==> src/rtl/comparatore_pkg.sv <==
// Shared definitions for the serial comparator: FSM state encoding and default operand width.
package comparatore_pkg;

  localparam int unsigned W_DEFAULT = 8;

  typedef enum logic [1:0] {
    IDLE  = 2'b00,
    SHIFT = 2'b01,
    DONE  = 2'b10
  } state_t;

endpackage

==> src/rtl/comparatore_seriale_cella.sv <==
// One-bit equality cell: z is high when both input bits match.
module cella_confronto (
  input  logic x1,
  input  logic x0,
  output logic z
);

  assign z = ~(x1 ^ x0);

endmodule

==> src/rtl/comparatore_seriale.sv <==
// Serial LSB-first equality comparator; reports the index of the lowest mismatching bit.
// Define COMPARATORE_EARLY_EXIT_EN to finish as soon as the first mismatch is seen.
module comparatore_seriale
  import comparatore_pkg::*;
#(
  parameter int W = W_DEFAULT
) (
  input  logic                 clock,
  input  logic                 reset,
  input  logic                 start,
  input  logic [W-1:0]         a,
  input  logic [W-1:0]         b,
  output logic                 busy,
  output logic                 done,
  output logic                 equal,
  output logic [$clog2(W)-1:0] first_diff,
  output logic [1:0]           dbg_state
);

  localparam int CW = $clog2(W);

  // Handshake: start is accepted only in IDLE; done is a single-cycle pulse, and
  // equal/first_diff are stable from done until the next accepted start.

  state_t         state_q, state_d;
  logic [W-1:0]   a_q, b_q;
  logic [CW-1:0]  cnt_q;
  logic           equal_q;
  logic [CW-1:0]  first_diff_q;
  logic           bit_eq;
  logic           cnt_last;

  assign cnt_last = (cnt_q == CW'(W - 1));

  cella_confronto u_cella (
    .x1 (a_q[0]),
    .x0 (b_q[0]),
    .z  (bit_eq)
  );

  always_ff @(posedge clock or posedge reset) begin
    if (reset) state_q <= IDLE;
    else       state_q <= state_d;
  end

  always_comb begin
    state_d = state_q;
    case (state_q)
      IDLE:  if (start) state_d = SHIFT;
      SHIFT: begin
`ifdef COMPARATORE_EARLY_EXIT_EN
        if (!bit_eq || cnt_last) state_d = DONE;
`else
        if (cnt_last) state_d = DONE;
`endif
      end
      DONE:    state_d = IDLE;
      default: state_d = IDLE;
    endcase
  end

  always_comb begin
    busy      = (state_q == SHIFT);
    done      = (state_q == DONE);
    dbg_state = state_q;
  end

  // Operands shift right so bit 0 always carries the pair under comparison.
  always_ff @(posedge clock or posedge reset) begin
    if (reset) begin
      a_q          <= '0;
      b_q          <= '0;
      cnt_q        <= '0;
      equal_q      <= 1'b0;
      first_diff_q <= '0;
    end else begin
      case (state_q)
        IDLE: begin
          if (start) begin
            a_q          <= a;
            b_q          <= b;
            cnt_q        <= '0;
            equal_q      <= 1'b1;
            first_diff_q <= '0;
          end
        end
        SHIFT: begin
          a_q <= a_q >> 1;
          b_q <= b_q >> 1;
          if (!cnt_last) cnt_q <= cnt_q + CW'(1);
          // equal_q still high means no earlier mismatch in this operation.
          if (!bit_eq && equal_q) begin
            equal_q      <= 1'b0;
            first_diff_q <= cnt_q;
          end
        end
        default: ;
      endcase
    end
  end

  assign equal      = equal_q;
  assign first_diff = first_diff_q;

endmodule

==> config.mk <==
export PLATFORM = asap7
export DESIGN_NAME = comparatore_seriale
export DESIGN_NICKNAME = d
export VERILOG_FILES = /design/src/rtl/comparatore_pkg.sv /design/src/rtl/comparatore_seriale_cella.sv /design/src/rtl/comparatore_seriale.sv
export SDC_FILE = /design/constraint.sdc
export NUM_CORES = 1
export LEC_CHECK = 0
export ABC_AREA = 1
export BUFFER_PORTS_ARGS = -buffer_cell BUFx4_ASAP7_75t_R
export CAP_MARGIN = 20
export CORE_AREA = 1.2 1.2 8.4 8.6
export CORNER = TC
export CTS_CLUSTER_SIZE = 20
export DETAILED_ROUTE_END_ITERATION = 7
export DIE_AREA = 0 0 9.6 9.8
export SETUP_SLACK_MARGIN = 40.0
export SLEW_MARGIN = 10
export SYNTH_ARGS = -nofsm -noshare
export SYNTH_HDL_FRONTEND = slang
export SYNTH_SLANG_ARGS = --single-unit
==> constraint.sdc <==
# times in ps, capacitances in fF
create_clock -name clock -period 595 [get_ports clock]
set_input_delay 0 -clock clock [delete_from_list [all_inputs] [get_ports clock]]
set_output_delay 0 -clock clock [all_outputs]
set_load 10 [all_outputs]
-- After elaboration in Yosys (flattened, before gate mapping)
Index checks and enable logic that the tools add are counted.
- bits in registers: 25
- bits of input ports: 19
- output and inout bits: 8
- add/subtract/negate cells: 1
- equality and inequality tests: 7
- multiplexer cells: 15
- bitwise gates (word level): 1
- reductions and logical operators: 7
- operator list (cell ; number):
    case mux 8 bit (2 select lines) ; 2
    two-way mux 8 bit ; 2
    case mux 3 bit (2 select lines) ; 2
    two-way mux 3 bit ; 3
    AND reduction 3 bit ; 2
    two-way mux 2 bit ; 2
    inequality test 2 x 1 -> 1 bit, second input constant ; 2
    inequality test 2 bit, second input constant ; 2
    case mux 2 bit (2 select lines) ; 1
    AND reduction 2 bit ; 2
    adder 3 x 1 -> 3 bit, second input constant ; 1
    equality test 3 bit, second input constant ; 1
    equality test 2 x 1 -> 1 bit, second input constant ; 1
    equality test 2 bit, second input constant ; 1
    zero test 2 bit ; 1
    two-way mux 1 bit ; 2
    case mux 1 bit (2 select lines) ; 1
    nonzero test 2 bit ; 1
    logical AND 1 bit ; 1
    XOR 1 bit ; 1

-- Depth between registers and ports, before layout
Gate-level depths: netlist of the first run.
- depth in word-level cells: 4
- depth in mapped cells: 6

-- By module
From an unflattened synthesis of the first run, not the netlist that was laid out.
- cells, all modules: 153
- area, all modules: 20.951 um^2
- by module, submodules not included (module ; instances ; cells an instance ; area each (um^2)):
    comparatore_seriale ; 1 ; 152 ; 20.776
    cella_confronto ; 1 ; 1 ; 0.175

-- Worst setup path before layout of the first run
OpenSTA, ideal clock, no wires.
- kind: register to register
- from: reg equal_q, in the netlist equal
- to: reg first_diff_q[0], in the netlist first_diff[0]
- setup time: 25.3 ps
- arrival time: 199.2 ps
- slack: 370.6 ps
- stages on the path, launching flop included: 6
- path buffers: 0
- period minus slack after synthesis: 224.4 ps
- path through: DFFASRHQNx1 -> INVx1 -> NAND3x1 -> OAI21x1 -> NAND2x1 -> NAND2x1
- word-level cells in the longest chain between the ends: 3
- RTL lines (what ; line ; text):
    start, declared ; comparatore_seriale.sv:28 ; logic equal_q;
    start signal, assigned ; comparatore_seriale.sv:74 ; equal_q <= 1'b0;
    start signal, assigned ; comparatore_seriale.sv:83 ; equal_q <= 1'b1;
    start signal, assigned ; comparatore_seriale.sv:93 ; equal_q <= 1'b0;
    logical AND 1 bit ; comparatore_seriale.sv:92 ; if (!bit_eq && equal_q) begin
    inequality test 2 x 1 -> 1 bit (no line) ; n/a ;
    AND reduction 3 bit (no line) ; n/a ;
    end signal, assigned ; comparatore_seriale.sv:94 ; first_diff_q <= cnt_q;
    end, declared ; comparatore_seriale.sv:29 ; logic [CW-1:0] first_diff_q;
No other way between the ends.
A chain may end at the register's enable or synchronous reset.

-- Final worst setup path of the first run
- from: reg state_q[1], in the netlist dbg_state[1]
- to: reg cnt_q[2]
- word-level cells in the longest chain between the ends: 3
- elaborated cells between the ends (all ways): 7
- classes of those cells: 3 x eq/ne; 1 x mux; 3 x reduce/logical
- RTL lines (what ; line ; text):
    start, declared ; comparatore_seriale.sv:25 ; state_t state_q, state_d;
    start signal, assigned ; comparatore_seriale.sv:43 ; else state_q <= state_d;
    equality test 2 x 1 -> 1 bit / zero test 2 bit (equally long branches) ; comparatore_seriale.sv:77 ; case (state_q)
    inequality test 2 bit (no line) / nonzero test 2 bit (equally long branches) ; n/a ;
    AND reduction 3 bit (no line) ; n/a ;
    end signal, assigned ; comparatore_seriale.sv:90 ; if (!cnt_last) cnt_q <= cnt_q + CW'(1);
    end, declared ; comparatore_seriale.sv:27 ; logic [CW-1:0] cnt_q;
Parallel ways exist; a longest one is shown, timed or not.

==> impl_metrics.json, run 1 <==
{
  "synthXorXnorAreaFrac": 0.0155,
  "dp_cells": 233,
  "fill_cells": 290,
  "rrSetupSlack_ps": 205,
  "synthAdderAreaFrac": 0,
  "synthCells": 139,
  "period_share": 0.655,
  "yosysTopAreaCellShare": 0.457,
  "status": "finished, final reports clean",
  "io_pins": 27,
  "drive_gt1_frac": 0.356,
  "mostFrequentLayoutCells": "BUFx2, BUFx4, DFFASRHQNx1, TIEHIx1",
  "tightest_slew_ps": 247,
  "yosys_warnings": 1,
  "place_hpwl_um": 262,
  "ant_nets": 0,
  "ir_drop_mv": 2.18,
  "fin_tns_setup_ps": 0,
  "n_antenna_cell": 0,
  "synthSimpleGateAreaFrac": 0.169,
  "maxClockFrequency_mhz": 2570,
  "power.density_nw_per_um2": 11500,
  "first_pass_iters": 2,
  "cts.clk_slew.worst_paths_ps": 42,
  "ys_ff_latch": 25,
  "arrival_ps": 421,
  "yosysTopAreaCell": "DFFASRHQNx1",
  "die-area_um2": 94.1,
  "cts_buffers": 3,
  "rsz0062_at_grt": "false",
  "htreeDepth": 1,
  "worstSetupEndpointType": "flip-flop",
  "critPathLaunch": "dbg_state[1]$_DFFE_PP0P_",
  "clockRootBuffer": "BUFx2",
  "hold_viol": 0,
  "path_max_fanout": 23,
  "synth_comb_area_leader": "compound AO/OA/AOI/OAI gates",
  "gp_congestion": 0.526,
  "nets": 228,
  "netlist_top_cells_area": "DFFASRHQNx1, AOI21x1, NOR2x1",
  "grt_first_pass_wirelength_um": 632,
  "avgSynthCellArea_um2": 0.149,
  "overflow": 0,
  "worstSetupStartpointType": "flip-flop",
  "cts_sinks": 25,
  "vias": 1422,
  "wl_per_cell_um": 1.39,
  "placed_area_um2": 24.9,
  "seq_area_frac_synth": 0.457,
  "core_um2": 50.0,
  "rows": 26,
  "worstSetupPathType": "reg -> reg",
  "start_util": 0.414,
  "syn_to_final_growth_pct": 29.6,
  "viasPerCell": 5.47,
  "portBuffers": 26,
  "grt_usage": 0.0514,
  "ys_types": 23,
  "grt_max_degree": 26,
  "required_ps": 626,
  "skew_ps": 5.15,
  "synth_area_um2": 20.7,
  "layout_commonest_cell": "BUFx2",
  "dieWidth_um": 9.60,
  "hold_path.class": "in -> reg",
  "initialDrtViolationCount": 55,
  "setup_violations": 0,
  "grt_pass1_vias": 1405,
  "r2r_start": "dbg_state[1]$_DFFE_PP0P_",
  "leakage_nw": 17.7,
  "cts_tree": "built",
  "period_needed_ps": 390,
  "clockBufferDepth": 2,
  "synth-compound-area-share": 0.268,
  "drv_cap": 0,
  "drc_errors": 0,
  "slew_violations": 0,
  "timing.slew.headroom": 0.227,
  "clk_latency_ps": 50,
  "dieHeight_um": 9.80,
  "ctsResizeCount": 0,
  "hold_start": "a[5]",
  "wirelength_um": 362,
  "instances_no_fill": 260,
  "design_area_um2": 26.8
}
## worst paths after layout
path	to	cells after the start
min in group asynchronous	first_diff[1]$_DFFE_PP0P_	2
hold reg to reg	equal$_DFFE_PP0P_	1
setup reg to reg	cnt_q[2]$_DFFE_PP0P_	4
setup / recovery	cnt_q[2]$_DFFE_PP0P_	4
hold / removal	a_q[5]$_DFFE_PP0P_	4
max in group asynchronous	b_q[7]$_DFFE_PP0P_	2
## state kept, by name (all words and copies together) (netlist names)
signal      flops
dbg_state       2
first_diff      3
a_q             8
equal           1
cnt_q           3
b_q             8
## critical path, cell delays in order, from the launching register on
cell,delay [ps]
DFFASRHQNx1,128
OAI21x1,124
INVx3,71
NAND2x1,19
AOI21x1,15
## where the power goes
group / leakage [nW] / total, mW / switching (mW) / internal [mW]
logic: 13.2 / 0.180 / 0.104 / 0.0765
registers: 4.28 / 0.108 / 0.0259 / 0.0821
clock network: 0.273 / 0.0215 / 0.0146 / 0.00689
## layout make-up
| cell class | count | area, um^2 | share of cell area |
|---|---|---|---|
| tie cells | 25 | 1.09 | 0.0407 |
| clock buffers | 4 | 0.292 | 0.0109 |
| repair buffers | 49 | 4.33 | 0.161 |
| multi-input cells | 91 | 9.37 | 0.349 |
| inverters | 14 | 0.758 | 0.0282 |
| well taps | 52 | 1.52 | 0.0565 |
| flip-flops and latches | 25 | 9.48 | 0.353 |
## per-layer routing
| metal | wire length, um | global-route usage |
|---|---|---|
| M2 | 143 | 0.116 |
| M3 | 180 | 0.102 |
| M4 | 27 | 0.0164 |
| M5 | 10 | 0.0150 |
| M6 | 0 | 0 |
| M7 | 0 | 0 |
## stage by stage
| step | power [mW] | worst slack, ps | hold WS [ps] | utilization |
|---|---|---|---|---|
| after floorplan | 0.275 | 371 | 6.74 | - |
| after global placement | 0.287 | 223 | 32.5 | 0.497 |
| after detailed placement | 0.289 | 214 | 31.8 | 0.497 |
| after CTS | 0.312 | 210 | 2.06 | 0.536 |
| final | 0.310 | 205 | 3.18 | 0.536 |
| after global routing | 0.323 | 193 | 1.66 | 0.536 |
## synthesized netlist by cell type
library cell / count
AOI21x1: 16
XNOR2x2: 1
TIEHIx1: 1
NAND3x1: 2
BUFx2: 3
INVx6: 1
XOR2x2: 1
NOR2x2: 1
BUFx12f: 1
BUFx6f: 4
NAND2x2: 1
INVx3: 1
DFFASRHQNx1: 25
OAI21x1: 10
OA21x2: 2
INVx4: 1
INVx1: 11
NAND2x1: 14
AO22x1: 2
AND2x2: 3
AO21x1: 13
NOR2x1: 16
AO21x2: 9
## logic make-up after synthesis
family          count (synthesis)
simple gates                   37
xor+xnor                        2
compound gates                 52
other cells                     1
buf+inv                        22
flops                          25
## timing repair
action	in CTS	in global routing
hold endpoints to repair	18	0
setup buffers	0	0
hold buffers	23	0
Power figures use the tool's default switching activity.
==> run 2: changes to the inputs <==
==> constraint.sdc (replaced) <==
# times in ps, capacitances in fF
create_clock -name clock -period 390 [get_ports clock]
set_input_delay 0 -clock clock [delete_from_list [all_inputs] [get_ports clock]]
set_output_delay 0 -clock clock [all_outputs]
set_load 10 [all_outputs]
==> run 2 against run 1 <==
Against the previous run: highest routed layer unchanged; non-clock buffer count up 2; via count up 1.6%; clock skew up 0.77 ps; worst setup slack worse by 110 ps; routed wire length up 6.6%; cell area up 1.1%; register-to-register slack worse by 110 ps; largest cell class unchanged.
==> impl_metrics.json, run 2 (synthesis gave the netlist of run 1 again) <==
{
  "status": "finished, final reports clean",
  "mostFrequentLayoutCells": "BUFx2, BUFx4, DFFASRHQNx1, TIEHIx1",
  "pre_cts_ws_ps": 97.9,
  "top_regs": "a_q (8), b_q (8)",
  "ir_drop_mv": 3.30,
  "slew_violations": 0,
  "period_needed_ps": 297,
  "die-area_um2": 94.1,
  "skew_ps": 5.92,
  "wirelength_um": 386,
  "arrival_ps": 332,
  "fin_tns_setup_ps": 0,
  "place_hpwl_um": 280,
  "grt_max_degree": 26,
  "portBuffers": 26,
  "crit_chain": "INVx4, OAI21x1, INVx3, OA21x2, AOI21x1",
  "reg2reg_to": "a_q[6]$_DFFE_PP0P_",
  "dieWidth_um": 9.60,
  "crit_slowest_cell": "DFFASRHQNx1",
  "hold_start": "a[7]",
  "nets": 230,
  "cts_sinks": 25,
  "wl_per_cell_um": 1.47,
  "clockRootBuffer": "BUFx2",
  "rrSetupSlack_ps": 93,
  "initialDrtViolationCount": 40,
  "viasPerCell": 5.52,
  "ant_nets": 0,
  "maxClockFrequency_mhz": 3370,
  "leakage_nw": 18.3,
  "critical_path.top_delay_family": "compound AO/OA/AOI/OAI gates",
  "setup_violations": 0,
  "ctsResizeCount": 0,
  "grt_first_pass_wirelength_um": 645,
  "rsz0062_at_grt": "false",
  "path_max_fanout": 15,
  "worstSetupStartpointType": "flip-flop",
  "clk_latency_ps": 52,
  "dieHeight_um": 9.80,
  "worstSetupEndpointType": "flip-flop",
  "tightest_slew_ps": 223,
  "period_share": 0.762,
  "required_ps": 425,
  "hold_viol": 0,
  "n_antenna_cell": 0,
  "r2r_start": "dbg_state[0]$_DFFE_PP0P_",
  "fill_cells": 271,
  "drive_gt1_frac": 0.362,
  "htreeDepth": 1,
  "rows": 26,
  "min_to": "a_q[7]$_DFFE_PP0P_",
  "worstSetupPathType": "reg -> reg",
  "first_pass_iters": 2,
  "hold_path.class": "in -> reg",
  "syn_to_final_growth_pct": 31.0,
  "core_um2": 50.0,
  "fin_ws_ps": 92.8,
  "path_buf_inv": 2,
  "vias": 1445,
  "cts.clk_slew.worst_paths_ps": 45,
  "holdBufCountCts": 23,
  "r2r_cells": 5,
  "power.density_nw_per_um2": 17700,
  "clockBufferDepth": 2,
  "cts_buffers": 3,
  "drc_errors": 0,
  "grt_usage": 0.0533,
  "cts_setup_buffers": 0,
  "cts_tree": "built",
  "timing.slew.headroom": 0.303,
  "grt_pass1_vias": 1455,
  "overflow": 0,
  "hold_depth": 4,
  "max_stage_delay_ps": 86,
  "gp_congestion": 0.518,
  "drv_cap": 0,
  "start_util": 0.414,
  "io_pins": 27
}
## run 2: cell count changes in the layout (fill, tap and decap cells not counted), sizes merged
cell,change
BUF,+2
## run 2: stage by stage
stage	cell area, um^2	power [mW]	cells	hold slack (ps)	util
4_1_cts	27.1	0.484	262	0.916	0.543
6_report	27.1	0.481	262	2.06	0.543
2_1_floorplan	21.8	0.419	163	6.74	-
3_3_place_gp	25.0	0.436	235	32.6	0.501
3_5_place_dp	25.0	0.440	235	32.2	0.501
5_1_grt	27.1	0.502	262	0.346	0.543
## run 2: where the power goes
group / internal [mW] / switching [mW]
logic: 0.115 / 0.165
registers: 0.125 / 0.0346
clock network: 0.0187 / 0.0235
total: 0.258 / 0.223
## run 2: how the worst max path moves through the flow
| stage | cells after the start | start | end | slack, ps |
|---|---|---|---|---|
| floorplan | 5 | equal$_DFFE_PP0P_ | first_diff[0]$_DFFE_PP0P_ | 166 |
| global placement | 5 | dbg_state[0]$_DFFE_PP0P_ | b_q[6]$_DFFE_PP0P_ | 101 |
| detailed placement | 5 | dbg_state[0]$_DFFE_PP0P_ | b_q[6]$_DFFE_PP0P_ | 98 |
| CTS | 5 | dbg_state[0]$_DFFE_PP0P_ | b_q[6]$_DFFE_PP0P_ | 94 |
| global route | 5 | dbg_state[0]$_DFFE_PP0P_ | a_q[6]$_DFFE_PP0P_ | 78 |
| finish | 5 | dbg_state[0]$_DFFE_PP0P_ | a_q[6]$_DFFE_PP0P_ | 93 |
## run 2: final cells by class
| class | instances | area (um^2) | area share |
|---|---|---|---|
| Sequential cell | 25 | 9.48 | 0.349 |
| Multi-Input combinational cell | 91 | 9.37 | 0.345 |
| Timing Repair Buffer | 51 | 4.51 | 0.166 |
| Tap cell | 52 | 1.52 | 0.0559 |
| Tie cell | 25 | 1.09 | 0.0403 |
| Inverter | 14 | 0.758 | 0.0279 |
| Clock buffer | 4 | 0.423 | 0.0156 |
## run 2: worst register-to-register path: cells and delay by family (launching register included)
family / cells / stage delay (ps)
compound gates: 3 / 115
flops: 1 / 86
buf+inv: 2 / 81
## run 2: metal layers
| layer | vias to the layer above | track usage | wire length, um |
|---|---|---|---|
| M1 | 566 | - | - |
| M2 | 801 | 0.118 | 155 |
| M3 | 58 | 0.107 | 189 |
| M4 | 20 | 0.0156 | 26 |
| M5 | 0 | 0.0181 | 14 |
| M6 | 0 | 0 | 0 |
| M7 | - | 0 | 0 |
==> run 3: changes to the inputs <==
--- a/config.mk
+++ b/config.mk
@@ -5,14 +5,14 @@
 export SDC_FILE = /design/constraint.sdc
 export NUM_CORES = 1
 export LEC_CHECK = 0
-export ABC_AREA = 1
+export ABC_AREA = 0
 export BUFFER_PORTS_ARGS = -buffer_cell BUFx4_ASAP7_75t_R
 export CAP_MARGIN = 20
-export CORE_AREA = 1.2 1.2 8.4 8.6
+export CORE_AREA = 1.2 1.2 8.1 8.3
 export CORNER = TC
 export CTS_CLUSTER_SIZE = 20
 export DETAILED_ROUTE_END_ITERATION = 7
-export DIE_AREA = 0 0 9.6 9.8
+export DIE_AREA = 0 0 9.3 9.5
 export SETUP_SLACK_MARGIN = 40.0
 export SLEW_MARGIN = 10
 export SYNTH_ARGS = -nofsm -noshare
==> constraint.sdc (replaced) <==
# times in ps, capacitances in fF
create_clock -name clock -period 240 [get_ports clock]
set_input_delay 0 -clock clock [delete_from_list [all_inputs] [get_ports clock]]
set_output_delay 0 -clock clock [all_outputs]
set_load 10 [all_outputs]
==> run 3 against run 2 <==
Against the previous run: first-iteration DRC count increased by 13%; cell count decreased by 0.38%; largest cell class unchanged; die area decreased by 6.1%; worst setup slack got worse by 78 ps; combinational power increased by 86%; critical path type unchanged.
==> impl_metrics.json, run 3 <==
{
  "seq_power_share": 0.309,
  "viasPerCell": 5.80,
  "dieWidth_um": 9.30,
  "clockBufferDepth": 2,
  "seq_area_frac_synth": 0.502,
  "p_int_uw": 493,
  "hold_viol": 0,
  "yosys_warnings": 1,
  "drc_errors": 0,
  "ant_nets": 0,
  "cts_tree": "built",
  "rsz0062_at_grt": "true",
  "skew_ps": 4.44,
  "netlist_top_cells_area": "DFFASRHQNx1, AOI21x1, OA211x2",
  "drv_cap": 0,
  "period_share": 0.938,
  "cts_sinks": 25,
  "clockRootBuffer": "BUFx2",
  "p_clk_frac": 0.080,
  "top_regs": "a_q (8), b_q (8)",
  "fill_cells": 261,
  "path_max_fanout": 8,
  "fin_tns_setup_ps": 0,
  "vias": 1515,
  "mostFrequentLayoutCells": "INVx1, DFFASRHQNx1, TIEHIx1, BUFx2, BUFx4",
  "required_ps": 292,
  "setup_violations": 0,
  "die-area_um2": 88.4,
  "place_hpwl_um": 271,
  "ys_types": 22,
  "cts.clk_slew.worst_paths_ps": 44,
  "n_antenna_cell": 0,
  "yosysTopAreaCell": "DFFASRHQNx1",
  "synth_top_cells_by_count": "INVx1, DFFASRHQNx1, OR3x1",
  "timing.slew.headroom": 0.653,
  "initialDrtViolationCount": 45,
  "dieHeight_um": 9.50,
  "overflow": 0,
  "htreeDepth": 1,
  "rows": 25,
  "seq_area_um2": 9.48,
  "worstSetupPathType": "reg -> reg",
  "synth.most_common_cell": "INVx1",
  "worstSetupEndpointType": "flip-flop",
  "portBuffers": 26,
  "power.density_nw_per_um2": 31700,
  "io_pins": 27,
  "grt_usage": 0.0565,
  "yosysTopAreaCellShare": 0.502,
  "wl_per_cell_um": 1.52,
  "power_frac_comb": 0.611,
  "syn_to_final_growth_pct": 41.8,
  "tightest_slew_ps": 111,
  "leakage_nw": 18.3,
  "status": "finished, final reports clean",
  "hold_path.class": "in -> reg",
  "ir_drop_mv": 5.46,
  "core_um2": 46.3,
  "nets": 231,
  "ys.flop_type": "DFFASRHQNx1",
  "design_area_um2": 26.8,
  "drive_gt1_frac": 0.417,
  "grt_pass1_vias": 1431,
  "placed_area_um2": 23.9,
  "synth_area_um2": 18.9,
  "clk_latency_ps": 50,
  "ys_async_sr_fraction": 1.00,
  "switchingPower_uw": 356,
  "period_needed_ps": 225,
  "multi_input_area_um2": 7.45,
  "slew_violations": 0,
  "gp_congestion": 0.490,
  "start_util": 0.408,
  "wirelength_um": 397,
  "maxClockFrequency_mhz": 4440,
  "grt_max_degree": 17,
  "grt_first_pass_wirelength_um": 639,
  "avgSynthCellArea_um2": 0.144,
  "arrival_ps": 277,
  "ys_ff_latch": 25,
  "cts_buffers": 3,
  "worstSetupStartpointType": "flip-flop",
  "sw_frac_of_total": 0.420,
  "first_pass_iters": 2,
  "synthCells": 131
}
-- run 3: changes by cell type after synthesis, moves of 3 or more --
cell and delta:
OR3x1 +18, INVx1 +15, OA211x2 +15, NAND2x1 -14, NOR2x1 -12, AO21x1 -11, OAI21x1 -10, AO21x2 -9
AO32x1 +3, OR4x1 +3
-- run 3: metrics by stage --
step                instances  hold slack [ps]  utilization  total power [mW]  worst slack (ps)
floorplan                 155             8.75            -             0.684              7.53
global placement          230             33.2        0.517             0.726              17.9
detailed placement        230             33.3        0.517             0.732              13.1
CTS                       258            0.843        0.571             0.831              16.5
global route              261            0.594        0.579             0.883              8.55
finish                    261             2.49        0.579             0.849              14.8
-- run 3: layer usage --
layer | GRT usage | wire (um) | vias to the layer above
M1 | - | - | 580
M2 | 0.125 | 156 | 830
M3 | 0.115 | 201 | 89
M4 | 0.0151 | 24 | 16
M5 | 0.0184 | 14 | 0
M6 | 0 | 0 | 0
M7 | 0 | 0 | -
-- run 3: path summary, 6_finish.rpt --
check,from,to,slack [ps],cells after the start
worst min-delay path,b[6],b_q[6]$_DFFE_PP0P_,2,5
worst min register to register,a_q[2]$_DFFE_PP0P_,a_q[2]$_DFFE_PP0P_,54,1
min in group asynchronous,reset,b_q[1]$_DFFE_PP0P_,7,4
max in group asynchronous,reset,a_q[7]$_DFFE_PP0P_,150,5
worst max register to register,dbg_state[0]$_DFFE_PP0P_,cnt_q[1]$_DFFE_PP0P_,15,4
worst max-delay path,dbg_state[0]$_DFFE_PP0P_,cnt_q[1]$_DFFE_PP0P_,15,4
-- run 3: layout make-up --
cell class,instances,share of cell area
sequential,25,0.354
multi-input combinational,70,0.278
timing repair buffer,58,0.206
tap,50,0.0544
inverter,28,0.0490
tie,25,0.0408
clock buffer,4,0.0158
timing repair inverter,1,0.00218
-- run 3: kinds of logic after synthesis --
group,count (synthesis),share of synthesized area
AND/OR/NAND/NOR,29,0.140
XOR/XNOR,1,0.00849
other,1,0.00231
AO/OA/AOI/OAI,39,0.240
flip-flops,25,0.502
buffers and inverters,36,0.108
-- run 3: repair_timing --
action / in CTS / in global routing
setup buffers: 3 / 1
resized for setup: 12 / 1
endpoints found under the setup margin: 25 / 26
hold buffers: 21 / 0
pin swaps: 8 / 13
endpoints found under the hold margin: 30 / 0
cloned: 0 / 2
-- run 3: power by group through the flow --
stage / clock (mW) / combinational (mW) / sequential, mW
finish: 0.0680 / 0.519 / 0.262
global route: 0.0729 / 0.544 / 0.266
CTS: 0.0705 / 0.499 / 0.262
detailed placement: 0 / 0.466 / 0.267
global placement: 0 / 0.460 / 0.266
floorplan: 0 / 0.421 / 0.262
-- run 3: worst max-delay path: stages, from the launching register on --
cell and delay [ps]:
DFFASRHQNx1 83, BUFx3 35, AO21x2 36, OR4x1 37, OA211x2 36
